### src/rtl/fu_dispatch_arbiter_pkg.sv
// Shared issue-stage types: functional-unit encoding used on the scheduler request bus.
// Pure declarations, no logic.
package gpu_issue_pkg;

  typedef enum logic [1:0] {
    UNIT_ALU = 2'd0,
    UNIT_SFU = 2'd1,
    UNIT_LSU = 2'd2,
    UNIT_BRU = 2'd3
  } fu_unit_t;

  localparam int NUM_UNITS = 4;

endpackage

### src/rtl/fu_dispatch_arbiter_if.sv
// Scheduler-to-dispatch bundle: issue requests with combinational acks, registered
// per-unit dispatch, plus LSU credit return and status flags.
interface fu_dispatch_arbiter_if #(
  parameter int NS          = 2,
  parameter int W           = 32,
  parameter int LSU_CREDITS = 4
);
  import gpu_issue_pkg::*;

  localparam int WIDX = (W <= 1) ? 1 : $clog2(W);
  localparam int SIDX = (NS <= 1) ? 1 : $clog2(NS);
  localparam int CW   = $clog2(LSU_CREDITS + 1);

  logic [NS-1:0]             req_valid;
  logic [NS*WIDX-1:0]        req_warp_id;
  logic [NS*2-1:0]           req_unit;
  logic [NS-1:0]             req_ack;
  logic [NUM_UNITS-1:0]      disp_valid;
  logic [NUM_UNITS*WIDX-1:0] disp_warp_id;
  logic [NUM_UNITS*SIDX-1:0] disp_src;
  logic                      lsu_credit_return;
  logic [CW-1:0]             lsu_credits;
  logic                      sfu_busy;
  logic                      credit_overflow;

  modport master (
    output req_valid, req_warp_id, req_unit, lsu_credit_return,
    input  req_ack, disp_valid, disp_warp_id, disp_src, lsu_credits, sfu_busy, credit_overflow
  );

  modport slave (
    input  req_valid, req_warp_id, req_unit, lsu_credit_return,
    output req_ack, disp_valid, disp_warp_id, disp_src, lsu_credits, sfu_busy, credit_overflow
  );

endinterface

### src/rtl/fu_dispatch_arbiter_rr_arbiter.sv
// Combinational round-robin picker: first set request at or above ptr, wrapping at N.
// Zero latency; en low suppresses every grant.
module rr_arbiter #(
  parameter int N  = 2,
  parameter int PW = (N <= 1) ? 1 : $clog2(N)
) (
  input  logic [N-1:0]  req,
  input  logic [PW-1:0] ptr,
  input  logic          en,
  output logic [N-1:0]  grant,
  output logic [PW-1:0] winner
);

  always_comb begin : pick
    logic          found;
    logic [PW-1:0] idx;
    grant  = '0;
    winner = '0;
    found  = 1'b0;
    idx    = '0;
    for (int i = 0; i < N; i++) begin
      idx = PW'((int'(ptr) + i) % N);
      if (en && !found && req[idx]) begin
        found      = 1'b1;
        grant[idx] = 1'b1;
        winner     = idx;
      end
    end
  end

endmodule

### src/rtl/fu_dispatch_arbiter.sv
// Per-unit round-robin issue arbiter for ALU/SFU/LSU/BRU; acks same cycle, dispatch one cycle later.
// Back-pressure only via SFU initiation interval and LSU credits; held requests wait for ack.
module fu_dispatch_arbiter
  import gpu_issue_pkg::*;
#(
  parameter int NS          = 2,
  parameter int W           = 32,
  parameter int SFU_II      = 4,
  parameter int LSU_CREDITS = 4
) (
  input logic                  clk,
  input logic                  rst_n,
  fu_dispatch_arbiter_if.slave bus
);

  localparam int WIDX = (W <= 1) ? 1 : $clog2(W);
  localparam int SIDX = (NS <= 1) ? 1 : $clog2(NS);
  localparam int CW   = $clog2(LSU_CREDITS + 1);
  localparam int SCW  = (SFU_II <= 1) ? 1 : $clog2(SFU_II);

  logic [NUM_UNITS-1:0]      unit_avail;
  logic [NUM_UNITS-1:0]      unit_grant;
  logic [NS-1:0]             cand   [NUM_UNITS];
  logic [NS-1:0]             grant  [NUM_UNITS];
  logic [SIDX-1:0]           winner [NUM_UNITS];
  logic [NS-1:0]             ack;

  logic [SIDX-1:0]           rr_ptr_q [NUM_UNITS];
  logic [SIDX-1:0]           rr_ptr_d [NUM_UNITS];
  logic [SCW-1:0]            sfu_cnt_q, sfu_cnt_d;
  logic [CW-1:0]             credits_q, credits_d;
  logic                      ovf_q, ovf_d;
  logic [NUM_UNITS-1:0]      disp_valid_q, disp_valid_d;
  logic [NUM_UNITS*WIDX-1:0] disp_warp_q, disp_warp_d;
  logic [NUM_UNITS*SIDX-1:0] disp_src_q, disp_src_d;
  logic                      credits_full;

  assign credits_full = (credits_q == CW'(LSU_CREDITS));

  // Availability looks only at registered state, so a same-cycle credit return cannot unblock LSU.
  always_comb begin
    unit_avail           = '1;
    unit_avail[UNIT_SFU] = (sfu_cnt_q == '0);
    unit_avail[UNIT_LSU] = (credits_q != '0);
  end

  always_comb begin
    fu_unit_t s_unit;
    s_unit = UNIT_ALU;
    for (int u = 0; u < NUM_UNITS; u++) begin
      cand[u] = '0;
      for (int s = 0; s < NS; s++) begin
        s_unit     = fu_unit_t'(bus.req_unit[s*2 +: 2]);
        cand[u][s] = bus.req_valid[s] && (s_unit == fu_unit_t'(u));
      end
    end
  end

  for (genvar gu = 0; gu < NUM_UNITS; gu++) begin : g_arb
    rr_arbiter #(.N(NS), .PW(SIDX)) u_rr (
      .req    (cand[gu]),
      .ptr    (rr_ptr_q[gu]),
      .en     (unit_avail[gu] & rst_n),
      .grant  (grant[gu]),
      .winner (winner[gu])
    );
  end

  always_comb begin
    ack        = '0;
    unit_grant = '0;
    for (int u = 0; u < NUM_UNITS; u++) begin
      ack           = ack | grant[u];
      unit_grant[u] = |grant[u];
    end
  end

  always_comb begin
    rr_ptr_d     = rr_ptr_q;
    disp_valid_d = unit_grant;
    disp_warp_d  = disp_warp_q;
    disp_src_d   = disp_src_q;
    sfu_cnt_d    = sfu_cnt_q;
    credits_d    = credits_q;
    ovf_d        = ovf_q;

    for (int u = 0; u < NUM_UNITS; u++) begin
      if (unit_grant[u]) begin
        rr_ptr_d[u] = (winner[u] == SIDX'(NS - 1)) ? '0 : winner[u] + 1'b1;
        disp_warp_d[u*WIDX +: WIDX] = bus.req_warp_id[int'(winner[u])*WIDX +: WIDX];
        disp_src_d[u*SIDX +: SIDX]  = winner[u];
      end
    end

    if (unit_grant[UNIT_SFU]) begin
      sfu_cnt_d = SCW'(SFU_II - 1);
    end else if (sfu_cnt_q != '0) begin
      sfu_cnt_d = sfu_cnt_q - 1'b1;
    end

    case ({unit_grant[UNIT_LSU], bus.lsu_credit_return})
      2'b10: credits_d = credits_q - 1'b1;
      2'b01: begin
        if (credits_full) ovf_d = 1'b1;
        else              credits_d = credits_q + 1'b1;
      end
      default: ;
    endcase
  end

  always_ff @(posedge clk or negedge rst_n) begin
    if (!rst_n) begin
      for (int u = 0; u < NUM_UNITS; u++) rr_ptr_q[u] <= '0;
      sfu_cnt_q    <= '0;
      credits_q    <= CW'(LSU_CREDITS);
      ovf_q        <= 1'b0;
      disp_valid_q <= '0;
      disp_warp_q  <= '0;
      disp_src_q   <= '0;
    end else begin
      rr_ptr_q     <= rr_ptr_d;
      sfu_cnt_q    <= sfu_cnt_d;
      credits_q    <= credits_d;
      ovf_q        <= ovf_d;
      disp_valid_q <= disp_valid_d;
      disp_warp_q  <= disp_warp_d;
      disp_src_q   <= disp_src_d;
    end
  end

  assign bus.req_ack         = ack;
  assign bus.disp_valid      = disp_valid_q;
  assign bus.disp_warp_id    = disp_warp_q;
  assign bus.disp_src        = disp_src_q;
  assign bus.lsu_credits     = credits_q;
  assign bus.sfu_busy        = (sfu_cnt_q != '0);
  assign bus.credit_overflow = ovf_q;

endmodule

### src/flat_wrapper.sv
// flat-port wrapper written by rule: the top's interface ports become plain ports
module fu_dispatch_arbiter_flat import gpu_issue_pkg::*;
#(
  parameter int NS          = 2,
  parameter int W           = 32,
  parameter int SFU_II      = 4,
  parameter int LSU_CREDITS = 4
)
  (clk, rst_n, bus_req_valid, bus_req_warp_id, bus_req_unit, bus_lsu_credit_return, bus_req_ack, bus_disp_valid, bus_disp_warp_id, bus_disp_src, bus_lsu_credits, bus_sfu_busy, bus_credit_overflow);
  fu_dispatch_arbiter_if #(.NS(NS), .W(W), .LSU_CREDITS(LSU_CREDITS)) bus_i ();
  input logic clk;
  input logic rst_n;
  input wire logic [$bits(bus_i.req_valid)-1:0] bus_req_valid;
  input wire logic [$bits(bus_i.req_warp_id)-1:0] bus_req_warp_id;
  input wire logic [$bits(bus_i.req_unit)-1:0] bus_req_unit;
  input wire logic [$bits(bus_i.lsu_credit_return)-1:0] bus_lsu_credit_return;
  output wire logic [$bits(bus_i.req_ack)-1:0] bus_req_ack;
  output wire logic [$bits(bus_i.disp_valid)-1:0] bus_disp_valid;
  output wire logic [$bits(bus_i.disp_warp_id)-1:0] bus_disp_warp_id;
  output wire logic [$bits(bus_i.disp_src)-1:0] bus_disp_src;
  output wire logic [$bits(bus_i.lsu_credits)-1:0] bus_lsu_credits;
  output wire logic [$bits(bus_i.sfu_busy)-1:0] bus_sfu_busy;
  output wire logic [$bits(bus_i.credit_overflow)-1:0] bus_credit_overflow;
  assign bus_i.req_valid = bus_req_valid;
  assign bus_i.req_warp_id = bus_req_warp_id;
  assign bus_i.req_unit = bus_req_unit;
  assign bus_i.lsu_credit_return = bus_lsu_credit_return;
  assign bus_req_ack = bus_i.req_ack;
  assign bus_disp_valid = bus_i.disp_valid;
  assign bus_disp_warp_id = bus_i.disp_warp_id;
  assign bus_disp_src = bus_i.disp_src;
  assign bus_lsu_credits = bus_i.lsu_credits;
  assign bus_sfu_busy = bus_i.sfu_busy;
  assign bus_credit_overflow = bus_i.credit_overflow;
  fu_dispatch_arbiter #(.NS(NS), .W(W), .SFU_II(SFU_II), .LSU_CREDITS(LSU_CREDITS)) u_core (.clk(clk), .rst_n(rst_n), .bus(bus_i));
endmodule
### config.mk
export PLATFORM = ihp-sg13g2
export DESIGN_NAME = fu_dispatch_arbiter_flat
export DESIGN_NICKNAME = d
export VERILOG_FILES = /design/src/rtl/fu_dispatch_arbiter_pkg.sv /design/src/rtl/fu_dispatch_arbiter_if.sv /design/src/rtl/fu_dispatch_arbiter_rr_arbiter.sv /design/src/rtl/fu_dispatch_arbiter.sv /design/src/flat_wrapper.sv
export SDC_FILE = /design/constraint.sdc
export NUM_CORES = 1
export LEC_CHECK = 0
export BUFFER_PORTS_ARGS = -buffer_cell sg13g2_buf_2
export CAP_MARGIN = 20
export CORE_UTILIZATION = 54
export CTS_BUF_LIST = sg13g2_buf_4
export CTS_CLUSTER_DIAMETER = 200
export DETAILED_ROUTE_END_ITERATION = 10
export PLACE_DENSITY = 0.83
export SETUP_SLACK_MARGIN = 0.3
export SLEW_MARGIN = 30
export SYNTH_ARGS = -nofsm -noshare
export SYNTH_HDL_FRONTEND = slang
export SYNTH_SLANG_ARGS = --single-unit
### constraint.sdc
create_clock -name clk -period 1.5 [get_ports clk]
set_clock_uncertainty 0.1 [all_clocks]
set_input_delay 0.15 -clock clk [delete_from_list [all_inputs] [get_ports clk]]
set_output_delay 0.15 -clock clk [all_outputs]
set_load 0.02 [all_outputs]
==> results of run 1 <==
logic make-up (layout without fill, tap and decap cells):
| family | Yosys count | in the layout | share of synthesized area, % |
|---|---|---|---|
| AOI/OAI and AO/OA | 34 | 34 | 10.5 |
| and+or+nand+nor | 60 | 60 | 15.8 |
| muxes | 30 | 30 | 15.9 |
| buffers and inverters | 19 | 100 | 3.35 |
| DFF | 38 | 38 | 54.5 |
cell usage after synthesis, types with 3 or more instances:
| master | n | area [sq um] |
|---|---|---|
| nor2b_1 | 4 | 36.3 |
| nand3b_1 | 3 | 38.1 |
| nand2_1 | 12 | 87.1 |
| a21oi_1 | 9 | 81.6 |
| mux2_1 | 30 | 544 |
| dfrbpq_1 | 38 | 1860 |
| o21ai_1 | 8 | 72.6 |
| nand4_1 | 3 | 32.7 |
| a21o_1 | 4 | 50.8 |
| nor2_1 | 15 | 109 |
| and2_1 | 3 | 27.2 |
| inv_1 | 14 | 76.2 |
| nand3_1 | 5 | 45.4 |
| buf_1 | 3 | 21.8 |
| and3_1 | 3 | 38.1 |
| a22oi_1 | 10 | 108 |
| nand2b_1 | 5 | 45.4 |
layer usage:
layer	routed length (um)	share of wire [%]	up-vias
Metal4	194	2.8	0
Metal1	-	-	822
Metal2	3420	50	714
Metal5	0	0	-
Metal3	3250	47	35
layout make-up:
type                       count  area, sq um
inverter                      15         83.5
multi-input combinational    124         1470
sequential                    38         1870
timing repair buffer          74          650
fill                         288         1780
clock inverter                 2         10.9
clock buffer                   9          131
where the power goes:
| group | internal [mW] | total [mW] | switching [mW] |
|---|---|---|---|
| clock | 0.223 | 0.438 | 0.215 |
| combinational | 0.340 | 0.734 | 0.394 |
| sequential | 1.75 | 1.88 | 0.124 |
| total | 2.31 | 3.05 | 0.732 |
state kept, by name, summed over array words and instances (netlist names):
| signal | count |
|---|---|
| u_core.bus.credit_overflow | 1 |
| u_core.bus.disp_valid | 4 |
| u_core.rr_ptr_q | 4 |
| u_core.bus.disp_src | 4 |
| u_core.bus.lsu_credits | 3 |
| u_core.sfu_cnt_q | 2 |
| u_core.bus.disp_warp_id | 20 |
metrics by stage:
step	instances	total power, mW	hold slack [ns]	worst slack [ns]	area [sq um]
after floorplan	181	2.28	0.141	0.259	3420
final	262	3.05	0.0531	0.201	4210
after global placement	240	2.59	0.152	0.233	3940
after CTS	258	3.06	0.0439	0.239	4160
after detailed placement	240	2.60	0.169	0.180	3940
after global routing	262	3.19	0.0322	0.128	4210
critical path, stage by stage:
cell	delay, ns
buf_2	0.09
nand3b_1	0.23
a21oi_2	0.27
nand2_1	0.12
nand3_1	0.08
buf_2	0.11
worst max path at each step:
stage	slack [ns]	endpoint	cells past startpoint
CTS	0.24	bus_req_ack[1]	6
global placement	0.23	u_core.bus.disp_warp_id[11]	5
floorplan	0.26	u_core.bus.disp_warp_id[5]	5
finish	0.20	bus_req_ack[1]	6
global route	0.13	bus_req_ack[1]	6
detailed placement	0.18	u_core.bus.disp_warp_id[9]	6
repair_timing:
item / CTS / global route
setup endpoints to repair: 12 / 7
setup buffers: 7 / 4
hold buffers: 0 / 0
pin swaps: 7 / 6
resized for setup: 10 / 4
==> results_dict.tcl, run 1 <==
set metrics [dict create \
    grt_pass1_vias 1649 \
    synthCells 181 \
    root_buffer "buf_4" \
    power.leakage_nw 137 \
    wl_um 6870 \
    clk_latency_ns 0.22 \
    clock.fmax_ghz 0.770 \
    worstPathRequired_ns 1.25 \
    rsz0062_at_grt "true" \
    synth.distinct_cells 26 \
    ir_worst_vdd_mv 5.90 \
    cts_htree_levels 3 \
    outcome "finished, final reports clean" \
    synth-seq-area-share_pct 54.5 \
    num_vias 1571 \
    path_clk_slew_ns 0.04 \
    die_h_um 115 \
    die_x_um 115 \
    grt.busiest_layer "Metal2" \
    numCtsBuffers 9 \
    tightest_slew_ns 0.322 \
    timing.max_cap.violations 0 \
    gp_congestion 0.508 \
    vias_per_cell 6.00 \
    hold_path_class "in2reg" \
    worstReg2RegEnd "u_core.bus.disp_warp_id[7]" \
    min_period_ns 1.30 \
    cts_sinks 38 \
    start_util_pct 57.1 \
    cp-startpoint "bus_req_unit[2]" \
    antenna_found_initial 0 \
    fin_tns_setup_ns 0 \
    yosysWarnings 1 \
    syn_area_sq_mm 0.00342 \
    first_iter_violations 110 \
    first_pass_iters 4 \
    synthesis.nets 200 \
    coreArea_sq_mm 0.00599 \
    fin_nets 281 \
    worstPathMaxFanout 7 \
    r2r-start "u_core.sfu_cnt_q[0]" \
    setup.worst_path.start_class "input port" \
    metal2_usage_pct 17.8 \
    grt_util_metal4_pct 0.405 \
    grt_max_degree 9 \
    io_buffer_count 53 \
    hold_violations 0 \
    hpwl_um 5160 \
    tap_cells 0 \
    grt_use_total_pct 7.36 \
    syn-mean-instance-area_sq_um 18.9 \
    gr-usage-metal3_pct 12.0 \
    final_cell_mix "buf_2 (53), dfrbpq_1 (35), mux2_1 (30), buf_1 (20), inv_1 (16)" \
    ant_nets 0 \
    fin_crit_sh_pct 86.6 \
    cp.arrival_ns 1.05 \
    cellPowerDensity_mw_per_mm2 724 \
    die_area_sq_mm 0.0131 \
    cts_tree "done" \
    grt_remaining_overflow 0 \
    hold_path_depth 2 \
    diodes 0 \
    grt_pass1_wl_um 10500 \
    critPathKind "in2out" \
    cts_buffer_depth 2 \
    layout_commonest_cell "buf_2" \
    holdPathEnd "u_core.bus.disp_warp_id[4]" \
    ys_seq_elements 38 \
    timing_max_transition_violations_final 0 \
    wl_per_cell_um 26.2 \
    final_core_util_pct 70.3 \
    finalSetupViolations 0 \
    drc 0 \
    endpoint_kind "primary output" \
    syn_to_final_growth_pct 23.2 \
    ys.flop_type "dfrbpq_1" \
    drive_gt1_share_pct 31.3 \
    relSlewSlack_pct 87.2 \
    reg2reg_slack_ns 0.22 \
    rows 20 \
    io_pins 54 \
    r2r_cells 7 \
    hold_start "bus_req_warp_id[9]" \
    drv_fanout 0 \
]
No activity file was read; power rests on OpenSTA's default activity.
==> run 2: changes to the inputs <==
- CORE_ASPECT_RATIO: default -> 0.75
- PLACE_DENSITY: 0.83 -> default
- PLACE_DENSITY_LB_ADDON: default -> 0.1
==> results_dict.tcl, run 2 (synthesis gave the netlist of run 1 again) <==
set metrics [dict create \
    outcome "finished, final reports clean" \
    dp_slack_ns 0.175 \
    ir_worst_vdd_mv 5.31 \
    die_area_sq_mm 0.0132 \
    gp_congestion 0.504 \
    power.leakage_nw 124 \
    die_h_um 104 \
    hpwl_um 5690 \
    drive_gt1_share_pct 32.0 \
    grt_max_degree 9 \
    rows 17 \
    vias_per_cell 6.40 \
    cp-startpoint "u_core.sfu_cnt_q[0]" \
    drc 0 \
    cts_sinks 38 \
    cp.arrival_ns 1.03 \
    timing_max_transition_violations_final 0 \
    start_util_pct 58.3 \
    grt_pass1_vias 1690 \
    diodes 0 \
    syn_to_final_growth_pct 27.6 \
    tightest_slew_ns 0.330 \
    ant_nets 0 \
    root_buffer "buf_4" \
    grt_remaining_overflow 0 \
    fin_nets 294 \
    tap_cells 0 \
    antenna_found_initial 0 \
    placed_area_sq_mm 0.00394 \
    final_area_sq_mm 0.00436 \
    setup.worst_path.start_class "flop" \
    hold_path_class "in2reg" \
    io_pins 54 \
    largest_reg_flops 20 \
    setup_ws_ns 0.215 \
    worstPathRequired_ns 1.25 \
    fin_tns_setup_ns 0 \
    num_vias 1761 \
    cts_buffer_depth 2 \
    cts_htree_levels 3 \
    grt_use_total_pct 8.19 \
    layout_commonest_cell "buf_2" \
    grt_pass1_wl_um 11700 \
    die_x_um 127 \
    wl_um 7950 \
    cts_tree "done" \
    final_core_util_pct 74.4 \
    hold_path_depth 2 \
    r2r-start "u_core.sfu_cnt_q[0]" \
    relSlewSlack_pct 86.9 \
    final_cell_mix "buf_2 (55), dfrbpq_1 (35), mux2_1 (30), buf_1 (28), inv_1 (16)" \
    rsz0062_at_grt "true" \
    fin_crit_sh_pct 85.7 \
    critPathKind "reg2out" \
    worstPathMaxFanout 3 \
    layout.cells.non_filler 275 \
    finalSetupViolations 0 \
    r2r_cells 8 \
    worstReg2RegEnd "u_core.bus.disp_warp_id[6]" \
    hold_violations 0 \
    timing.max_cap.violations 0 \
    path_clk_slew_ns 0.05 \
    clock.fmax_ghz 0.778 \
    coreArea_sq_mm 0.00586 \
    endpoint_kind "primary output" \
    drv_fanout 0 \
    clk_latency_ns 0.23 \
    first_iter_violations 239 \
    dp.cells 240 \
    holdPathEnd "u_core.bus.disp_warp_id[2]" \
    io_buffer_count 53 \
    reg2reg_slack_ns 0.24 \
    numCtsBuffers 9 \
    wl_per_cell_um 28.9 \
    cellPowerDensity_mw_per_mm2 721 \
    hold_start "bus_req_warp_id[7]" \
    min_period_ns 1.28 \
    first_pass_iters 4 \
]
run 2: cell type report:
cell class | instances | area [sq um]
flip-flops and latches | 38 | 1870
inverters | 15 | 87.1
multi-input cells | 124 | 1470
clock buffers | 9 | 131
repair buffers | 87 | 789
fillers | 257 | 1500
clock inverters | 2 | 10.9
run 2: through the flow:
step                      hold slack [ns]  power (mW)
after floorplan                     0.141        2.28
after global placement              0.152        2.58
after detailed placement            0.160        2.62
after CTS                          0.0149        3.09
after global routing              0.00680        3.29
final                              0.0369        3.14
run 2: critical path, cell delays in order (launching register included):
cell,delay [ns]
dfrbpq_1,0.18
or2_1,0.13
or2_2,0.15
nor2_2,0.10
a21oi_2,0.09
nand3_1,0.05
buf_2,0.10
run 2: per-layer routing:
layer | routed length (um) | part of all wire [%] | global-route usage [%] | vias to the layer above
Metal1 | - | - | - | 850
Metal2 | 4150 | 52 | 20.9 | 825
Metal3 | 3350 | 42 | 12.6 | 86
Metal4 | 447 | 5.6 | 0.287 | 0
Metal5 | 0 | 0 | 0 | -
run 2: how the worst max path moves through the flow:
stage | to | cells past startpoint
floorplan | u_core.bus.disp_warp_id[5] | 5
global placement | u_core.bus.disp_warp_id[12] | 5
detailed placement | u_core.bus.disp_warp_id[12] | 5
CTS | bus_req_ack[1] | 6
global route | bus_req_ack[0] | 6
finish | bus_req_ack[0] | 6
run 2: repair_timing:
action,in CTS,in global routing
resized for setup,9,11
hold buffers,0,1
setup endpoints to repair,12,14
pin swaps,4,7
hold endpoints to repair,0,1
setup buffers,13,10
run 2: power by group:
group | internal (mW) | total, mW | switching (mW)
Sequential | 1.75 | 1.88 | 0.127
Combinational | 0.371 | 0.808 | 0.436
Clock | 0.224 | 0.456 | 0.232
==> run 3: changes to the inputs <==
- clock period: 1.5 -> 1.45 ns (I/O delays scaled with it)
==> results_dict.tcl, run 3 (synthesis gave the netlist of run 1 again) <==
set metrics [dict create \
    wl_um 7540 \
    worstPathMaxFanout 6 \
    worstPathRequired_ns 1.21 \
    syn_to_final_growth_pct 24.6 \
    wl_metal4_um 177 \
    rsz0062_at_grt "true" \
    timing_max_transition_violations_final 0 \
    vias_per_cell 6.27 \
    grt_pass1_vias 1638 \
    finalSetupViolations 0 \
    power.leakage_nw 129 \
    clk_latency_ns 0.22 \
    grt_pass1_wl_um 11300 \
    grt_use_total_pct 8.01 \
    wl_metal2_um 4060 \
    multi_input_area_sq_mm 0.00147 \
    placed_area_sq_mm 0.00393 \
    slowest_delay_ns 0.22 \
    cellPowerDensity_mw_per_mm2 749 \
    hold_violations 0 \
    ff_latch_area_sq_mm 0.00187 \
    nFillCells 269 \
    rows 17 \
    ir_worst_vdd_mv 6.51 \
    final_area_sq_mm 0.00426 \
    largest_reg_flops 20 \
    io_buffer_count 53 \
    reg2reg_slack_ns 0.21 \
    dp_slack_ns 0.103 \
    cts_tree "done" \
    hold_buffers 0 \
    endpoint_kind "primary output" \
    min_period_ns 1.26 \
    final_cell_mix "buf_2 (57), dfrbpq_1 (35), mux2_1 (30), inv_1 (16), buf_1 (16)" \
    start_util_pct 58.3 \
    worst_hold_slack_ns 0.0148 \
    comb_power_share_pct 24.7 \
    numCtsBuffers 9 \
    cts_buffer_depth 2 \
    die_area_sq_mm 0.0132 \
    fin_crit_sh_pct 87.0 \
    first_iter_violations 83 \
    num_vias 1656 \
    layout.cells.non_filler 264 \
    cts_htree_levels 3 \
    hpwl_um 5630 \
    grt_remaining_overflow 0 \
    clock.fmax_ghz 0.793 \
    hold_path_class "in2reg" \
    dp.cells 239 \
    p_sw_share_pct 24.8 \
    tap_cells 0 \
    p_int_mw 2.40 \
    path_clk_slew_ns 0.04 \
    p_sw_mw 0.791 \
    gp_congestion 0.508 \
    antenna_found_initial 0 \
    setup_ws_ns 0.189 \
    drv_fanout 0 \
    wl_per_cell_um 28.6 \
    fin_nets 283 \
    clkPwrFrac_pct 14.4 \
    die_x_um 127 \
    crit_top_cell "buf_2" \
    first_pass_iters 4 \
    final_core_util_pct 72.6 \
    io_pins 54 \
    die_h_um 104 \
    relSlewSlack_pct 87.9 \
    tightest_slew_ns 0.304 \
    cts_sinks 38 \
    timing.max_cap.violations 0 \
    coreArea_sq_mm 0.00586 \
    layout_commonest_cell "buf_2" \
    total_power_mw 3.19 \
    root_buffer "buf_4" \
    wl_metal3_um 3300 \
    p_seq_share_pct 60.8 \
    fin_tns_setup_ns 0 \
    cp_slowest_cell "dfrbpq_1" \
    critPathKind "reg2out" \
    critical_path.cell_chain "nor2_2, a21oi_2, buf_2, nand2_1, nand3_1, buf_2" \
    setup.worst_path.start_class "flop" \
    outcome "finished, final reports clean" \
    grt_max_degree 9 \
    cp.arrival_ns 1.02 \
    drive_gt1_share_pct 33.0 \
    ant_nets 0 \
    drc 0 \
    diodes 0 \
]
-- run 3: final timing paths --
kind / start / end / cells after the start
setup / recovery: u_core.bus.lsu_credits[0] / bus_req_ack[1] / 6
max in group asynchronous: rst_n / u_core.bus.disp_valid[0] / 4
min in group asynchronous: rst_n / u_core.sfu_cnt_q[1] / 1
setup reg to reg: u_core.sfu_cnt_q[0] / u_core.bus.disp_warp_id[6] / 7
hold reg to reg: u_core.bus.credit_overflow / u_core.bus.credit_overflow / 1
hold / removal: bus_lsu_credit_return / u_core.bus.credit_overflow / 3
-- run 3: cell type report --
cell class	count	share of cell area, %
Multi-Input combinational cell	124	34.4
Clock inverter	2	0.256
Sequential cell	38	43.9
Clock buffer	9	3.07
Timing Repair Buffer	76	16.3
Inverter	15	2.05
-- run 3: power groups by stage --
| stage | clock network (mW) | logic (mW) | registers (mW) |
|---|---|---|---|
| floorplan | 0 | 0.299 | 2.06 |
| global placement | 0 | 0.739 | 1.93 |
| detailed placement | 0 | 0.762 | 1.95 |
| CTS | 0.474 | 0.784 | 1.94 |
| global route | 0.519 | 0.854 | 1.96 |
| finish | 0.461 | 0.789 | 1.94 |
-- run 3: critical path, delay by kind of cell (launching register included) --
family | cells | cell delay (ns)
compound gates | 1 | 0.10
buf+inv | 2 | 0.24
flops | 1 | 0.22
simple gates | 3 | 0.24
-- run 3: routing by layer --
| metal | vias up | global-route usage (%) | part of all wire (%) |
|---|---|---|---|
| Metal2 | 772 | 20.5 | 54 |
| Metal3 | 49 | 12.5 | 44 |
| Metal4 | 0 | 0 | 2.3 |
| Metal1 | 835 | - | - |
| Metal5 | - | 0 | 0 |
-- run 3: timing repair --
action / in CTS / in global routing
setup buffers: 9 / 5
gates cloned: 0 / 0
pin swaps: 7 / 4
endpoints found under the setup margin: 15 / 16
resized for setup: 11 / 5
